File: config.mk
export PLATFORM = ihp-sg13g2
export DESIGN_NAME = bpu_pc_gen
export DESIGN_NICKNAME = d
export VERILOG_FILES = /design/src/rtl/bpu_pkg.sv /design/src/rtl/bpu_pc_gen_pred_fifo.sv /design/src/rtl/bpu_pc_gen.sv
export SDC_FILE = /design/constraint.sdc
export NUM_CORES = 1
export LEC_CHECK = 0
export BUFFER_PORTS_ARGS = -buffer_cell sg13g2_buf_1
export CAP_MARGIN = 20
export CORE_UTILIZATION = 58
export CTS_CLUSTER_DIAMETER = 80
export DETAILED_ROUTE_END_ITERATION = 10
export GPL_ROUTABILITY_DRIVEN = 0
export PLACE_DENSITY = 0.78
export RECOVER_POWER = 100
export SLEW_MARGIN = 5
export SYNTH_ARGS = -nofsm -noshare
export SYNTH_HDL_FRONTEND = slang
export SYNTH_SLANG_ARGS = --single-unit
File: constraint.sdc
create_clock -name clk -period 10.3 [get_ports clk]
set_clock_uncertainty 0.2 [all_clocks]
set_input_delay 0.515 -clock clk [delete_from_list [all_inputs] [get_ports clk]]
set_output_delay 0.515 -clock clk [all_outputs]
set_load 0.01 [all_outputs]
File: src/rtl/bpu_pkg.sv
// bpu_pkg
//   Definitions shared by the next-PC generator, the IF stage and the backend
//   update path of the branch prediction unit.
//   RESET_PC   : first fetch address after reset
//   IDX_W      : btb index width (log2 of btb entry count)
//   pred_rec_t : one {pc, prediction} record as buffered for instruction fetch
package bpu_pkg;

  localparam logic [31:0] RESET_PC = 32'h1c000000;
  localparam int          IDX_W    = 5;

  typedef struct packed {
    logic [31:0]      pc;
    logic             taken;
    logic [31:0]      target;
    logic [IDX_W-1:0] idx;
    logic             hit;
  } pred_rec_t;

endpackage

File: src/rtl/bpu_pc_gen_pred_fifo.sv
// pred_fifo
//   Registered FIFO of prediction records between the next-PC generator and
//   the instruction-fetch stage.
//   clk, rst    : clock, asynchronous active-high reset
//   flush_i     : synchronous clear (wins over push and pop)
//   push_i      : write push_rec_i at the tail
//   push_rec_i  : record to write
//   pop_i       : consumer takes the head (ignored while empty)
//   head_o      : head record
//   count_o     : number of stored records, used by the producer's credit check
module pred_fifo
  import bpu_pkg::*;
#(
  parameter int DEPTH = 4,
  localparam int PTR_W = $clog2(DEPTH),
  localparam int CNT_W = PTR_W + 1
) (
  input  logic             clk,
  input  logic             rst,
  input  logic             flush_i,
  input  logic             push_i,
  input  pred_rec_t        push_rec_i,
  input  logic             pop_i,
  output pred_rec_t        head_o,
  output logic [CNT_W-1:0] count_o
);

  pred_rec_t        mem_q [DEPTH];
  pred_rec_t        mem_d [DEPTH];
  logic [PTR_W-1:0] wr_ptr_q, wr_ptr_d;
  logic [PTR_W-1:0] rd_ptr_q, rd_ptr_d;
  logic [CNT_W-1:0] count_q, count_d;
  logic             pop_ok;

  // Depth is a power of two, so the pointers wrap by plain overflow.
  always_comb begin
    mem_d    = mem_q;
    wr_ptr_d = wr_ptr_q;
    rd_ptr_d = rd_ptr_q;
    count_d  = count_q;
    pop_ok   = pop_i && (count_q != '0);
    if (flush_i) begin
      wr_ptr_d = '0;
      rd_ptr_d = '0;
      count_d  = '0;
    end else begin
      if (push_i) begin
        mem_d[wr_ptr_q] = push_rec_i;
        wr_ptr_d        = wr_ptr_q + PTR_W'(1);
      end
      if (pop_ok) begin
        rd_ptr_d = rd_ptr_q + PTR_W'(1);
      end
      count_d = count_q + CNT_W'(push_i) - CNT_W'(pop_ok);
    end
  end

  // Storage is cleared on reset so every output reads zero out of reset.
  always_ff @(posedge clk or posedge rst) begin
    if (rst) begin
      for (int i = 0; i < DEPTH; i++) begin
        mem_q[i] <= '0;
      end
      wr_ptr_q <= '0;
      rd_ptr_q <= '0;
      count_q  <= '0;
    end else begin
      mem_q    <= mem_d;
      wr_ptr_q <= wr_ptr_d;
      rd_ptr_q <= rd_ptr_d;
      count_q  <= count_d;
    end
  end

  assign head_o  = mem_q[rd_ptr_q];
  assign count_o = count_q;

  // The producer's credit check must make a push into a full FIFO impossible.
  overflow_chk: assert property (@(posedge clk) disable iff (rst)
    !(push_i && !flush_i && !pop_ok && (count_q == CNT_W'(DEPTH))));

endmodule

File: src/rtl/bpu_pc_gen.sv
// bpu_pc_gen
//   Next-PC generator sitting directly in front of the btb. Issues one fetch
//   PC per cycle, folds the btb's prediction for last cycle's PC into the
//   next fetch with no bubble, and queues {pc, prediction} records for IF.
//   clk, reset       : clock, asynchronous active-high reset
//   fetch_pc/en      : address issued to btb and instruction fetch
//   btb_*            : btb result for the PC issued in the previous cycle
//   redirect_valid/pc: backend flush and restart address
//   out_*            : FIFO head record with valid/ready handshake
module bpu_pc_gen
  import bpu_pkg::*;
#(
  parameter logic [31:0] RESET_PC = bpu_pkg::RESET_PC,
  parameter int          IDX_W    = bpu_pkg::IDX_W,
  parameter int          Q_DEPTH  = 4
) (
  input  logic             clk,
  input  logic             reset,
  output logic [31:0]      fetch_pc,
  output logic             fetch_en,
  input  logic [31:0]      btb_target,
  input  logic             btb_taken,
  input  logic [IDX_W-1:0] btb_index,
  input  logic             btb_pre_en,
  input  logic             redirect_valid,
  input  logic [31:0]      redirect_pc,
  output logic             out_valid,
  input  logic             out_ready,
  output logic [31:0]      out_pc,
  output logic             out_pred_taken,
  output logic [31:0]      out_pred_target,
  output logic [IDX_W-1:0] out_btb_index,
  output logic             out_btb_hit
);

  localparam int CNT_W = $clog2(Q_DEPTH) + 1;

  logic [31:0]      pc_q, pc_d;
  logic             s1_valid_q, s1_valid_d;
  logic [31:0]      s1_pc_q, s1_pc_d;
  logic             s1_taken;
  logic [CNT_W:0]   inflight;
  logic             credit_ok;
  logic             push;
  pred_rec_t        push_rec;
  pred_rec_t        head;
  logic [CNT_W-1:0] fifo_count;

  // Credit counts the request still waiting for its btb result, because it
  // will push next cycle whether or not IF pops. A same-cycle pop is not
  // counted, which keeps the fetch_en path short.
  always_comb begin
    s1_taken  = s1_valid_q && btb_pre_en && btb_taken;
    inflight  = {1'b0, fifo_count} + (CNT_W + 1)'(s1_valid_q);
    credit_ok = inflight < (CNT_W + 1)'(Q_DEPTH);
    fetch_en  = !reset && (redirect_valid || credit_ok);

    if (reset) begin
      fetch_pc = RESET_PC;
    end else if (redirect_valid) begin
      fetch_pc = redirect_pc;
    end else if (s1_taken) begin
      fetch_pc = btb_target;
    end else begin
      fetch_pc = pc_q;
    end

    // When stalled, the mux choice is still banked into pc so a taken
    // target resolved during the stall becomes the first fetch afterwards.
    s1_valid_d = fetch_en;
    s1_pc_d    = s1_pc_q;
    pc_d       = pc_q;
    if (fetch_en) begin
      s1_pc_d = fetch_pc;
      pc_d    = fetch_pc + 32'd4;
    end else begin
      pc_d = fetch_pc;
    end

    push            = s1_valid_q && !redirect_valid;
    push_rec.pc     = s1_pc_q;
    push_rec.taken  = s1_taken;
    push_rec.target = btb_pre_en ? btb_target : 32'd0;
    push_rec.idx    = btb_index;
    push_rec.hit    = btb_pre_en;
  end

  always_ff @(posedge clk or posedge reset) begin
    if (reset) begin
      pc_q       <= RESET_PC;
      s1_valid_q <= 1'b0;
      s1_pc_q    <= '0;
    end else begin
      pc_q       <= pc_d;
      s1_valid_q <= s1_valid_d;
      s1_pc_q    <= s1_pc_d;
    end
  end

  pred_fifo #(.DEPTH(Q_DEPTH)) u_fifo (
    .clk        (clk),
    .rst        (reset),
    .flush_i    (redirect_valid),
    .push_i     (push),
    .push_rec_i (push_rec),
    .pop_i      (out_valid && out_ready),
    .head_o     (head),
    .count_o    (fifo_count)
  );

  assign out_valid       = (fifo_count != '0);
  assign out_pc          = head.pc;
  assign out_pred_taken  = head.taken;
  assign out_pred_target = head.target;
  assign out_btb_index   = head.idx;
  assign out_btb_hit     = head.hit;

endmodule
==> summary.txt, run 1 <==
Routing
  • Metal2 wire length: 31,800 um
  • Metal4 wire length: 2550 um
  • Drt first pass iters: 4
  • Via/cell ratio: 7.18
  • Detailed Route WL: 60,100 um
  • Routed wl Metal3: 25,700 um
  • WL/cell: 36.4 um
  • Post-route ant nets: 0
  • # DRC: 0
  • DR vias: 11,900
  • Iter 0 DRT Violations: 768

Cells and area
  • Area added between synthesis and finish: 13.9%
  • Commonest non-fill, non-tap cells in the layout: 362 x buf_1, 356 x dfrbpq_1, 207 x nand2_1
  • # fillers: 2,169
  • Final Non-Filler Cells: 1,650
  • # nets final: 1,722
  • Layout cell share with drive strength beyond 1: 3.64%
  • Most common cell after layout, fill and taps aside: buf_1
  • Antenna cell count: 0

CTS
  • CTS clk-pin slew, worst paths: 30 ps
  • TritonCTS buffer count: 54
  • Root buffer cell: buf_8
  • H-tree levels: 3
  • Post-CTS sizing: 0
  • Post-CTS Setup Bufs: 0
  • CTS sink cnt: 356
  • TritonCTS clock tree: done
  • Hold_buf cts: 0
  • Clock Path Buffers: 3
  • Clock insertion delay at the later pin of the skew report: 320 ps

Power
  • Clk pwr share: 28.7%
  • Leakage: 1290 nW
  • Internal: 3.26 mW
  • Peak supply drop: 1600 uV
  • Sw frac: 18.2%
  • Net Sw Power: 0.725 mW
  • Comb power frac: 11.3%
  • Cell area power density: 118 nW/um^2
  • Reg power frac: 60.0%

GRT
  • GRT Util Overall: 11.5%
  • Initial antenna violation count: 0
  • Grt ovf: 0
  • First-pass GRT wire length: 91,900 um
  • Largest net degree at the start of global routing: 9
  • Vias in the first global route: 12,200

Setup path
  • CP delay by family, top: buffers and inverters
  • Buf/Inv on CP: 4
  • Crit. Startpoint: u_fifo.rd_ptr_q[0]
  • Cells on worst reg2reg path: 10
  • RR Startpoint: s1_valid_q
  • Critical path depth: 5
  • Critical Path Max Stage Delay: 440 ps
  • CP Data Arrival Time: 2400 ps
  • Slowest cell on crit path: buf_1
  • Critical path endpoint category: primary output
  • CP Cell Sequence: buf_1 > buf_1 > buf_1 > mux4_1 > buf_1
  • Crit path required time: 9590 ps
  • Setup crit start kind: flip-flop
  • CP Max Fanout: 8
  • Worst setup path class: flip-flop to primary output
  • Most numerous cell on the critical path: buf_1

Die
  • # IOs: 180
  • Effective utilization at floorplan: 58.9%
  • Die area: 68,000 sq um
  • Die Wd: 261 um
  • Tap cell count: 0
  • Die height: 261 um
  • Core ar.: 50,200 sq um
  • Row cnt: 59

Timing
  • Final Hold Viols: 0
  • Hold Slack: 83.3 ps
  • Period utilization: 30.3%
  • RSZ-0062 raised after global routing: no
  • Setup Total Neg Slack: 0 ps
  • Worst-margin pin slew: 481 ps
  • Maximum clock rate: 0.321 GHz
  • Setup Viol. Count Final: 0
  • Slew HR: 80.8%
  • Fin crit period: 3120 ps
  • Pins Over Slew Limit: 0
  • Max-fanout violation count: 0

Synthesis
  • Yosys warnings: 1
  • Post-Syn Nets: 1,413
  • Syn Area/Cell: 22.1 sq um
  • Synth Cell Area: 29,600 sq um
  • Seq/Total Area, Yosys: 59.0%
  • Synthesis-stage register bit count: 356
  • Cell count after synthesis: 1,338
  • Netlist cell types: 32

Run status
  • Status: finished, final reports clean

Job
  • Max-cap violation count: 0

Worst hold path
  • Hold Path Class: flip-flop to flip-flop
  • Min-delay src: u_fifo.mem_q[91]
  • Hold path cells: 2

Placement
  • Placed Instances: 1,591
  • HPWL Detailed: 45,700 um
  • I/O Buffers: 179
==> worst reg2reg max path, stage delays in order (launching register included) <==
cell and delay, ps:
dfrbpq_1 220, nand3_1 130, buf_1 200, a221oi_1 150, nor4_1 420, nand4_1 400
nor4_1 360, buf_1 260, buf_1 170, nand3_1 110, xnor2_1 120
==> kinds of logic after synthesis <==
group | Yosys count | share of synthesized area, %
flip-flops | 356 | 59.0
AND/OR/NAND/NOR | 337 | 9.29
AO/OA/AOI/OAI | 235 | 7.80
multiplexers | 221 | 18.4
buffers and inverters | 155 | 3.91
XOR/XNOR | 34 | 1.67
==> through the flow <==
step / power (mW) / worst slack, ps / utilization (%) / cell area [sq um]
finish: 3.98 / 7180 / 67.1 / 33700
global route: 4.09 / 7010 / 67.1 / 33700
detailed placement: 2.85 / 7200 / 62.3 / 31300
global placement: 2.82 / 7310 / 62.3 / 31300
CTS: 3.99 / 7140 / 67.1 / 33700
floorplan: 2.72 / 2560 / - / 29600
==> layout make-up <==
class,count,area [sq um],area share (%)
inverter,46,250,0.744
sequential,356,17400,51.8
clock buffer,58,2410,7.17
clock inverter,1,5.44,0.0162
timing repair buffer,362,2630,7.80
multi-input combinational,827,10900,32.5
==> sequential cells by signal (all words and copies together), names as in the netlist <==
name and flops:
pc_q 32, u_fifo.count_o 3, u_fifo.wr_ptr_q 2, u_fifo.rd_ptr_q 2
s1_pc_q 32, s1_valid_q 1, u_fifo.mem_q 284
==> final timing paths <==
path / slack (ps) / to
max: 7180 / out_pc[15]
max reg2reg: 7420 / pc_q[25]
min: 80 / u_fifo.mem_q[91]
max in group asynchronous: 7970 / u_fifo.mem_q[4]
min in group asynchronous: 560 / u_fifo.wr_ptr_q[0]
min reg2reg: 80 / u_fifo.mem_q[91]
==> power groups by stage <==
stage,Sequential [mW],Clock (mW),Combinational [mW]
5_1_grt,2.41,1.19,0.494
3_5_place_dp,2.40,0,0.448
4_1_cts,2.39,1.14,0.455
2_1_floorplan,2.40,0,0.321
3_3_place_gp,2.39,0,0.435
6_report,2.39,1.14,0.451
==> synth_stat cells <==
library cell	instances	share of area (%)
a21o_1	4	0.17
a22oi_1	26	0.95
nor2b_1	6	0.18
mux2_1	150	9.2
nand2b_1	11	0.34
nor2_1	31	0.76
dfrbpq_1	356	59
and2_1	20	0.61
mux4_1	71	9.1
or4_1	1	0.049
nor3_1	14	0.43
buf_2	16	0.49
and3_1	4	0.17
or3_1	4	0.17
xor2_1	10	0.49
xnor2_1	24	1.2
nand2_1	207	5.1
buf_1	86	2.1
buf_4	3	0.15
nand4_1	6	0.22
buf_8	4	0.32
nor4_2	4	0.29
or2_1	4	0.12
a21oi_2	2	0.098
nor4_1	5	0.18
nand3b_1	2	0.086
a221oi_1	19	0.93
nand3_1	16	0.49
and4_1	2	0.098
o21ai_1	165	5.1
inv_1	46	0.85
a21oi_1	19	0.58
==> routing by layer <==
layer,up-vias,part of all wire [%],GRT usage (%)
Metal2,5779,53,29.6
Metal3,359,43,17.1
Metal1,5715,-,-
Metal5,-,0,0
Metal4,0,4.2,0.482
Note: power is estimated with default switching activity, not from simulation.
==> run 2: changes to the inputs <==
==> constraint.sdc (replaced) <==
create_clock -name clk -period 3.25 [get_ports clk]
set_clock_uncertainty 0.2 [all_clocks]
set_input_delay 0.1625 -clock clk [delete_from_list [all_inputs] [get_ports clk]]
set_output_delay 0.1625 -clock clk [all_outputs]
set_load 0.01 [all_outputs]
==> run 2 against run 1 <==
  * First-iteration DRC count decreased by 6.8%
  * Final cell count increased by 3.5%
  * Design area increased by 2.7%
  * Sequential share of layout area decreased by 1.3 points
  * Count of clock-buffer cells in the layout decreased by 1
  * Flip-flop and latch count unchanged
  * Global-route usage increased by 0.28 points
  * Sequential power increased to 3.2 times the previous value
  * Combinational power increased to 3.3 times the previous value
  * Total power increased to 3.2 times the previous value
  * Critical path type is now input pin to flip-flop
  * Critical endpoint is now pc_q[22]
==> summary.txt, run 2 (same netlist as run 1, synthesis figures left out) <==
Routing
  • Metal2 wire length: 33,100 um (was 31,800 um)
  • Detailed Route WL: 61,500 um (was 60,100 um)
  • Via/cell ratio: 7.06 (was 7.18)
  • Iter 0 DRT Violations: 716 (was 768)
  • Uppermost layer routed: Metal4 (unchanged)
  • WL/cell: 36.0 um (was 36.4 um)
  • Metal4 wire length: 2360 um (was 2550 um)
  • Routed wl Metal3: 26,000 um (was 25,700 um)
  • Post-route ant nets: 0 (unchanged)
  • # DRC: 0 (unchanged)
  • DR vias: 12,100 (was 11,900)
  • Drt first pass iters: 5 (was 4)

Cells and area
  • Antenna cell count: 0 (unchanged)
  • Top reg by flops: u_fifo.mem_q (unchanged)
  • Final core occ: 68.9% (was 67.1%)
  • Area added between synthesis and finish: 16.9% (was 13.9%)
  • Layout cell share with drive strength beyond 1: 3.63% (was 3.64%)
  • # fillers: 2,113 (was 2,169)
  • # nets final: 1,781 (was 1,722)
  • Final Cell Area: 34,600 sq um (was 33,700 sq um)
  • Number of flip-flops in the largest register: 284 (unchanged)
  • Commonest non-fill, non-tap cells in the layout: 370 x buf_1, 356 x dfrbpq_1, 207 x nand2_1 (was 362 x buf_1, 356 x dfrbpq_1, 207 x nand2_1)
  • Most common cell after layout, fill and taps aside: buf_1 (unchanged)
  • Top flop regs: u_fifo.mem_q (284), pc_q (32), s1_pc_q (32) (unchanged)

Setup path
  • Worst setup path class: input pin to flip-flop (was flip-flop to primary output)
  • Crit path required time: 3250 ps (was 9590 ps)
  • Setup crit start kind: input pin (was flip-flop)
  • Cells on worst reg2reg path: 10 (unchanged)
  • CP Data Arrival Time: 2930 ps (was 2400 ps)
  • Crit. Startpoint: btb_pre_en (was u_fifo.rd_ptr_q[0])
  • Crit path to: pc_q[22] (was out_pc[15])
  • R2R setup slack: 510 ps (was 7420 ps)
  • Critical path endpoint category: flip-flop (was primary output)
  • RR Startpoint: s1_valid_q (unchanged)
  • CP Max Fanout: 8 (unchanged)
  • RR Endpoint: pc_q[22] (was pc_q[25])

Timing
  • Max-fanout violation count: 0 (unchanged)
  • RSZ-0062 raised after global routing: no (unchanged)
  • Slew HR: 78.2% (was 80.8%)
  • Setup Viol. Count Final: 0 (unchanged)
  • Maximum clock rate: 0.341 GHz
  • Final Hold Viols: 0 (unchanged)
  • Fin crit period: 2930 ps
  • Period utilization: 90.2%
  • Worst-margin pin slew: 548 ps (was 481 ps)
  • Pins Over Slew Limit: 0 (unchanged)
  • Setup Total Neg Slack: 0 ps (unchanged)

Die
  • Die area: 68,000 sq um (unchanged)
  • Die Wd: 261 um (unchanged)
  • Tap cell count: 0 (unchanged)
  • Die height: 261 um (unchanged)
  • Effective utilization at floorplan: 58.9% (unchanged)
  • # IOs: 180 (unchanged)
  • Row cnt: 59 (unchanged)
  • Core ar.: 50,200 sq um (unchanged)

CTS
  • TritonCTS buffer count: 54 (unchanged)
  • CTS sink cnt: 356 (unchanged)
  • CTS clk-pin slew, worst paths: 30 ps (about the same)
  • H-tree levels: 3 (unchanged)
  • Post-CTS sizing: 0 (unchanged)
  • Root buffer cell: buf_8 (unchanged)
  • Clock insertion delay at the later pin of the skew report: 320 ps (about the same)
  • Clock Path Buffers: 3 (unchanged)
  • TritonCTS clock tree: done (unchanged)

GRT
  • GRT Util Overall: 11.7% (was 11.5%)
  • Vias in the first global route: 12,500 (was 12,200)
  • Largest net degree at the start of global routing: 9 (unchanged)
  • First-pass GRT wire length: 94,200 um (was 91,900 um)
  • Initial antenna violation count: 0 (unchanged)
  • Grt ovf: 0 (unchanged)

Power
  • Cell area power density: 365 nW/um^2 (was 118 nW/um^2)
  • Peak supply drop: 9650 uV (was 1600 uV)
  • Leakage: 1250 nW (was 1290 nW)

Run status
  • Status: finished, final reports clean (unchanged)

Placement
  • I/O Buffers: 179 (unchanged)
  • HPWL Detailed: 46,200 um (was 45,700 um)
  • Total placed instance area: 31,400 sq um (was 31,300 sq um)

Job
  • Max-cap violation count: 0 (unchanged)

Worst hold path
  • Hold Path Class: input pin to flip-flop (was flip-flop to flip-flop)
[run 2: stage by stage]
step,cells,power (mW),hold slack (ps),setup slack [ps]
floorplan,1338,8.50,62.2,100
global placement,1599,8.96,70.8,732
detailed placement,1599,9.03,75.7,625
CTS,1708,12.6,2.50,399
global route,1708,13.0,22.3,100
finish,1708,12.6,27.8,320
[run 2: worst min path at each step]
stage                      start                 to  slack, ps  cells after the start
2_1_floorplan  u_fifo.mem_q[100]  u_fifo.mem_q[100]         60                      2
6_report         redirect_pc[26]           pc_q[26]         30                      4
4_1_cts            btb_target[1]  u_fifo.mem_q[220]          3                      3
3_5_place_dp    u_fifo.mem_q[87]   u_fifo.mem_q[87]         80                      2
3_3_place_gp    u_fifo.mem_q[20]   u_fifo.mem_q[20]         70                      2
5_1_grt            btb_target[1]   u_fifo.mem_q[78]         20                      3
[run 2: metal layers]
metal   vias to the layer above  GRT usage (%)
Metal1                     5823              -
Metal2                     5916           30.6
Metal3                      316           17.5
Metal4                        0          0.298
Metal5                        -              0
[run 2: where the power goes]
part | switching, mW | internal [mW] | total [mW]
combinational | 0.699 | 0.779 | 1.48
sequential | 0.359 | 7.21 | 7.57
clock | 1.24 | 2.34 | 3.58
total | 2.30 | 10.3 | 12.6
[run 2: what timing repair did]
item                                   in CTS  in global routing
endpoints found under the hold margin     158                  0
hold buffers                               51                  0
setup buffers                               0                  0
[run 2: area by class of cell]
| type | instances | area (sq um) | share of cell area [%] |
|---|---|---|---|
| clock inverters | 1 | 10.9 | 0.0315 |
| repair buffers | 421 | 3520 | 10.2 |
| clock buffers | 57 | 2390 | 6.91 |
| flip-flops and latches | 356 | 17400 | 50.4 |
| inverters | 46 | 250 | 0.724 |
| multi-input cells | 827 | 11000 | 31.7 |
[run 2: critical path: stages]
cell,delay (ps)
dlygate4sd3_1,360
buf_1,160
nand3_1,170
buf_1,180
buf_1,210
a221oi_1,160
nor4_2,220
nand3_1,210
nor4_2,360
nand4_1,200
xnor2_1,120
dlygate4sd3_1,400
==> run 3: changes to the inputs <==
==> constraint.sdc (replaced) <==
create_clock -name clk -period 2.8 [get_ports clk]
set_clock_uncertainty 0.2 [all_clocks]
set_input_delay 0.14 -clock clk [delete_from_list [all_inputs] [get_ports clk]]
set_output_delay 0.14 -clock clk [all_outputs]
set_load 0.01 [all_outputs]
==> run 3 against run 2 <==
  * Sequential share of layout area decreased by 0.42 points
  * Combinational power increased by 16%
  * Utilization increased by 0.57 points
  * Routed wire length about the same
  * Design area increased by 0.83%
  * Die area unchanged
  * Clock power increased by 18%
  * First-iteration DRC count increased by 22%
  * Total power increased by 17%
  * Largest cell class unchanged
  * Highest routed layer is now Metal5
==> summary.txt, run 3 (same netlist as run 1, synthesis figures left out) <==
Run status
  • Status: finished, final reports clean (unchanged)

Timing
  • Max-fanout violation count: 0 (unchanged)
  • Final Hold Viols: 0 (unchanged)
  • RSZ-0062 raised after global routing: no (unchanged)
  • Worst-margin pin slew: 525 ps (was 548 ps)
  • Pins Over Slew Limit: 0 (unchanged)
  • Setup Total Neg Slack: 0 ps (unchanged)
  • Setup Viol. Count Final: 0 (unchanged)
  • Period utilization: 87.1%
  • Hold Slack: 34.4 ps (was 27.8 ps)
  • Maximum clock rate: 0.410 GHz
  • Fin crit period: 2440 ps
  • Slew HR: 79.1% (was 78.2%)

Die
  • Effective utilization at floorplan: 58.9% (unchanged)
  • Die height: 261 um (unchanged)
  • # IOs: 180 (unchanged)
  • Row cnt: 59 (unchanged)
  • Core ar.: 50,200 sq um (unchanged)
  • Die Wd: 261 um (unchanged)
  • Die area: 68,000 sq um (unchanged)
  • Tap cell count: 0 (unchanged)

GRT
  • Largest net degree at the start of global routing: 9 (unchanged)
  • Vias in the first global route: 12,300 (was 12,500)
  • Metal3 usage: 17.1% (was 17.5%)
  • Grt Metal4 use: 0.0698% (was 0.298%)
  • Grt ovf: 0 (unchanged)
  • GRT Max-Usage Layer: Metal2 (unchanged)
  • Initial antenna violation count: 0 (unchanged)
  • Metal2 Usage GRT: 30.9% (was 30.6%)
  • First-pass GRT wire length: 93,300 um (was 94,200 um)
  • GRT Util Overall: 11.7% (about the same)

Job
  • Max-cap violation count: 0 (unchanged)

Setup path
  • CP Data Arrival Time: 2420 ps (was 2930 ps)
  • Slowest cell on crit path: nor4_2 (was dlygate4sd3_1)
  • R2R setup slack: 360 ps (was 510 ps)
  • CP Max Fanout: 8 (unchanged)
  • Setup crit start kind: flip-flop (was input pin)
  • Critical Path Max Stage Delay: 310 ps (was 400 ps)
  • Critical path endpoint category: flip-flop (unchanged)
  • Worst setup path class: flip-flop to flip-flop (was input pin to flip-flop)
  • Crit path required time: 2790 ps (was 3250 ps)
  • RR Endpoint: pc_q[29] (was pc_q[22])
  • CP Cell Sequence: and2_1 > a221oi_1 > nor4_2 > nand4_1 > buf_1 > nor4_2 > buf_1 > nand4_1 > xnor2_1 (was dlygate4sd3_1 > buf_1 > nand3_1 > buf_1 > buf_1 > a221oi_1 > nor4_2 > nand3_1 > nor4_2 > nand4_1 > xnor2_1 > dlygate4sd3_1)
  • Cells on worst reg2reg path: 9 (was 10)
  • RR Startpoint: s1_valid_q (unchanged)

Routing
  • WL/cell: 35.5 um (was 36.0 um)
  • Iter 0 DRT Violations: 870 (was 716)
  • Post-route ant nets: 0 (unchanged)
  • DR vias: 12,200 (was 12,100)
  • # DRC: 0 (unchanged)
  • Detailed Route WL: 61,500 um (about the same)
  • Drt first pass iters: 5 (unchanged)
  • Via/cell ratio: 7.00 (was 7.06)

Cells and area
  • Final Cell Area: 34,900 sq um (was 34,600 sq um)
  • Top reg by flops: u_fifo.mem_q (unchanged)
  • Layout cell share with drive strength beyond 1: 3.75% (was 3.63%)
  • Number of flip-flops in the largest register: 284 (unchanged)
  • Register Area: 17,400 sq um (unchanged)
  • Area added between synthesis and finish: 17.9% (was 16.9%)
  • Area of the multi-input gates: 11,000 sq um (unchanged)
  • Antenna cell count: 0 (unchanged)
  • # fillers: 2,093 (was 2,113)
  • Most common cell after layout, fill and taps aside: buf_1 (unchanged)
  • # nets final: 1,807 (was 1,781)
  • Commonest non-fill, non-tap cells in the layout: 385 x buf_1, 356 x dfrbpq_1, 207 x nand2_1 (was 370 x buf_1, 356 x dfrbpq_1, 207 x nand2_1)
  • Top flop regs: u_fifo.mem_q (284), pc_q (32), s1_pc_q (32) (unchanged)

Power
  • Cell area power density: 422 nW/um^2 (was 365 nW/um^2)
  • Peak supply drop: 8820 uV (was 9650 uV)
  • Leakage: 1230 nW (was 1250 nW)

Placement
  • I/O Buffers: 179 (unchanged)
  • HPWL Detailed: 46,500 um (was 46,200 um)
  • Total placed instance area: 31,600 sq um (was 31,400 sq um)

CTS
  • Clock Path Buffers: 3 (unchanged)
  • Root buffer cell: buf_8 (unchanged)
  • CTS sink cnt: 356 (unchanged)
  • TritonCTS buffer count: 54 (unchanged)
  • Clock insertion delay at the later pin of the skew report: 320 ps (about the same)
  • CTS clk-pin slew, worst paths: 30 ps (about the same)
  • TritonCTS clock tree: done (unchanged)
  • Post-CTS sizing: 0 (unchanged)
  • H-tree levels: 3 (unchanged)

Worst hold path
  • Hold path cells: 5 (was 4)
  • WHS Endpoint: s1_pc_q[30] (was pc_q[26])
  • Min-delay src: redirect_pc[30] (was redirect_pc[26])
  • Hold Path Class: input pin to flip-flop (unchanged)
## run 3: cell types whose count changed in the layout (fill, tap and decap cells not counted), sizes merged
cell         before  now
dlygate4sd3      51   58
dlygate4sd2       0    1
buf             427  446
## run 3: how the worst max path moves through the flow
stage                               from                end  slack, ps  cells after the start
after detailed placement  redirect_valid  u_fifo.mem_q[231]        360                     13
after CTS                     s1_valid_q           pc_q[27]        390                      9
after global placement         btb_taken           pc_q[29]        500                     11
final                         s1_valid_q           pc_q[29]        360                      9
after global routing          s1_valid_q           pc_q[27]        160                      9
after floorplan                    reset           pc_q[29]        390                     10
## run 3: critical path: cells and delay by family (launching register included)
kind	cells	cell delay [ps]
simple gates	5	1170
buf+inv	2	390
flops	1	270
compound gates	1	170
xor+xnor	1	110
## run 3: metrics by stage
| stage | utilization [%] | power [mW] | instances | setup slack [ps] |
|---|---|---|---|---|
| final | 69.4 | 14.7 | 1735 | 362 |
| after global routing | 69.4 | 15.1 | 1735 | 161 |
| after CTS | 69.6 | 14.7 | 1735 | 389 |
| after detailed placement | 62.9 | 10.5 | 1618 | 364 |
| after global placement | 62.9 | 10.4 | 1616 | 500 |
| after floorplan | - | 9.85 | 1338 | 387 |
## run 3: what timing repair did
action,4_1_cts,5_1_grt
setup buffers,0,0
hold buffers,58,0
endpoints found under the hold margin,171,0
## run 3: final cells by class
class / instances / area share (%)
clock inverter: 1 / 0.0156
sequential: 356 / 50.0
timing repair buffer: 447 / 10.9
inverter: 46 / 0.718
clock buffer: 58 / 6.92
multi-input combinational: 827 / 31.4
## run 3: power by group
| group | internal (mW) | switching, mW | total (mW) |
|---|---|---|---|
| Sequential | 8.37 | 0.404 | 8.78 |
| Combinational | 0.916 | 0.809 | 1.72 |
| Clock | 2.74 | 1.48 | 4.22 |
## run 3: routing by layer
layer | vias up | share of wire, % | wire length [um]
Metal1 | 5876 | - | -
Metal2 | 5915 | 54 | 33100
Metal3 | 354 | 42 | 26000
Metal4 | 5 | 3.9 | 2390
Metal5 | - | 0.034 | 21
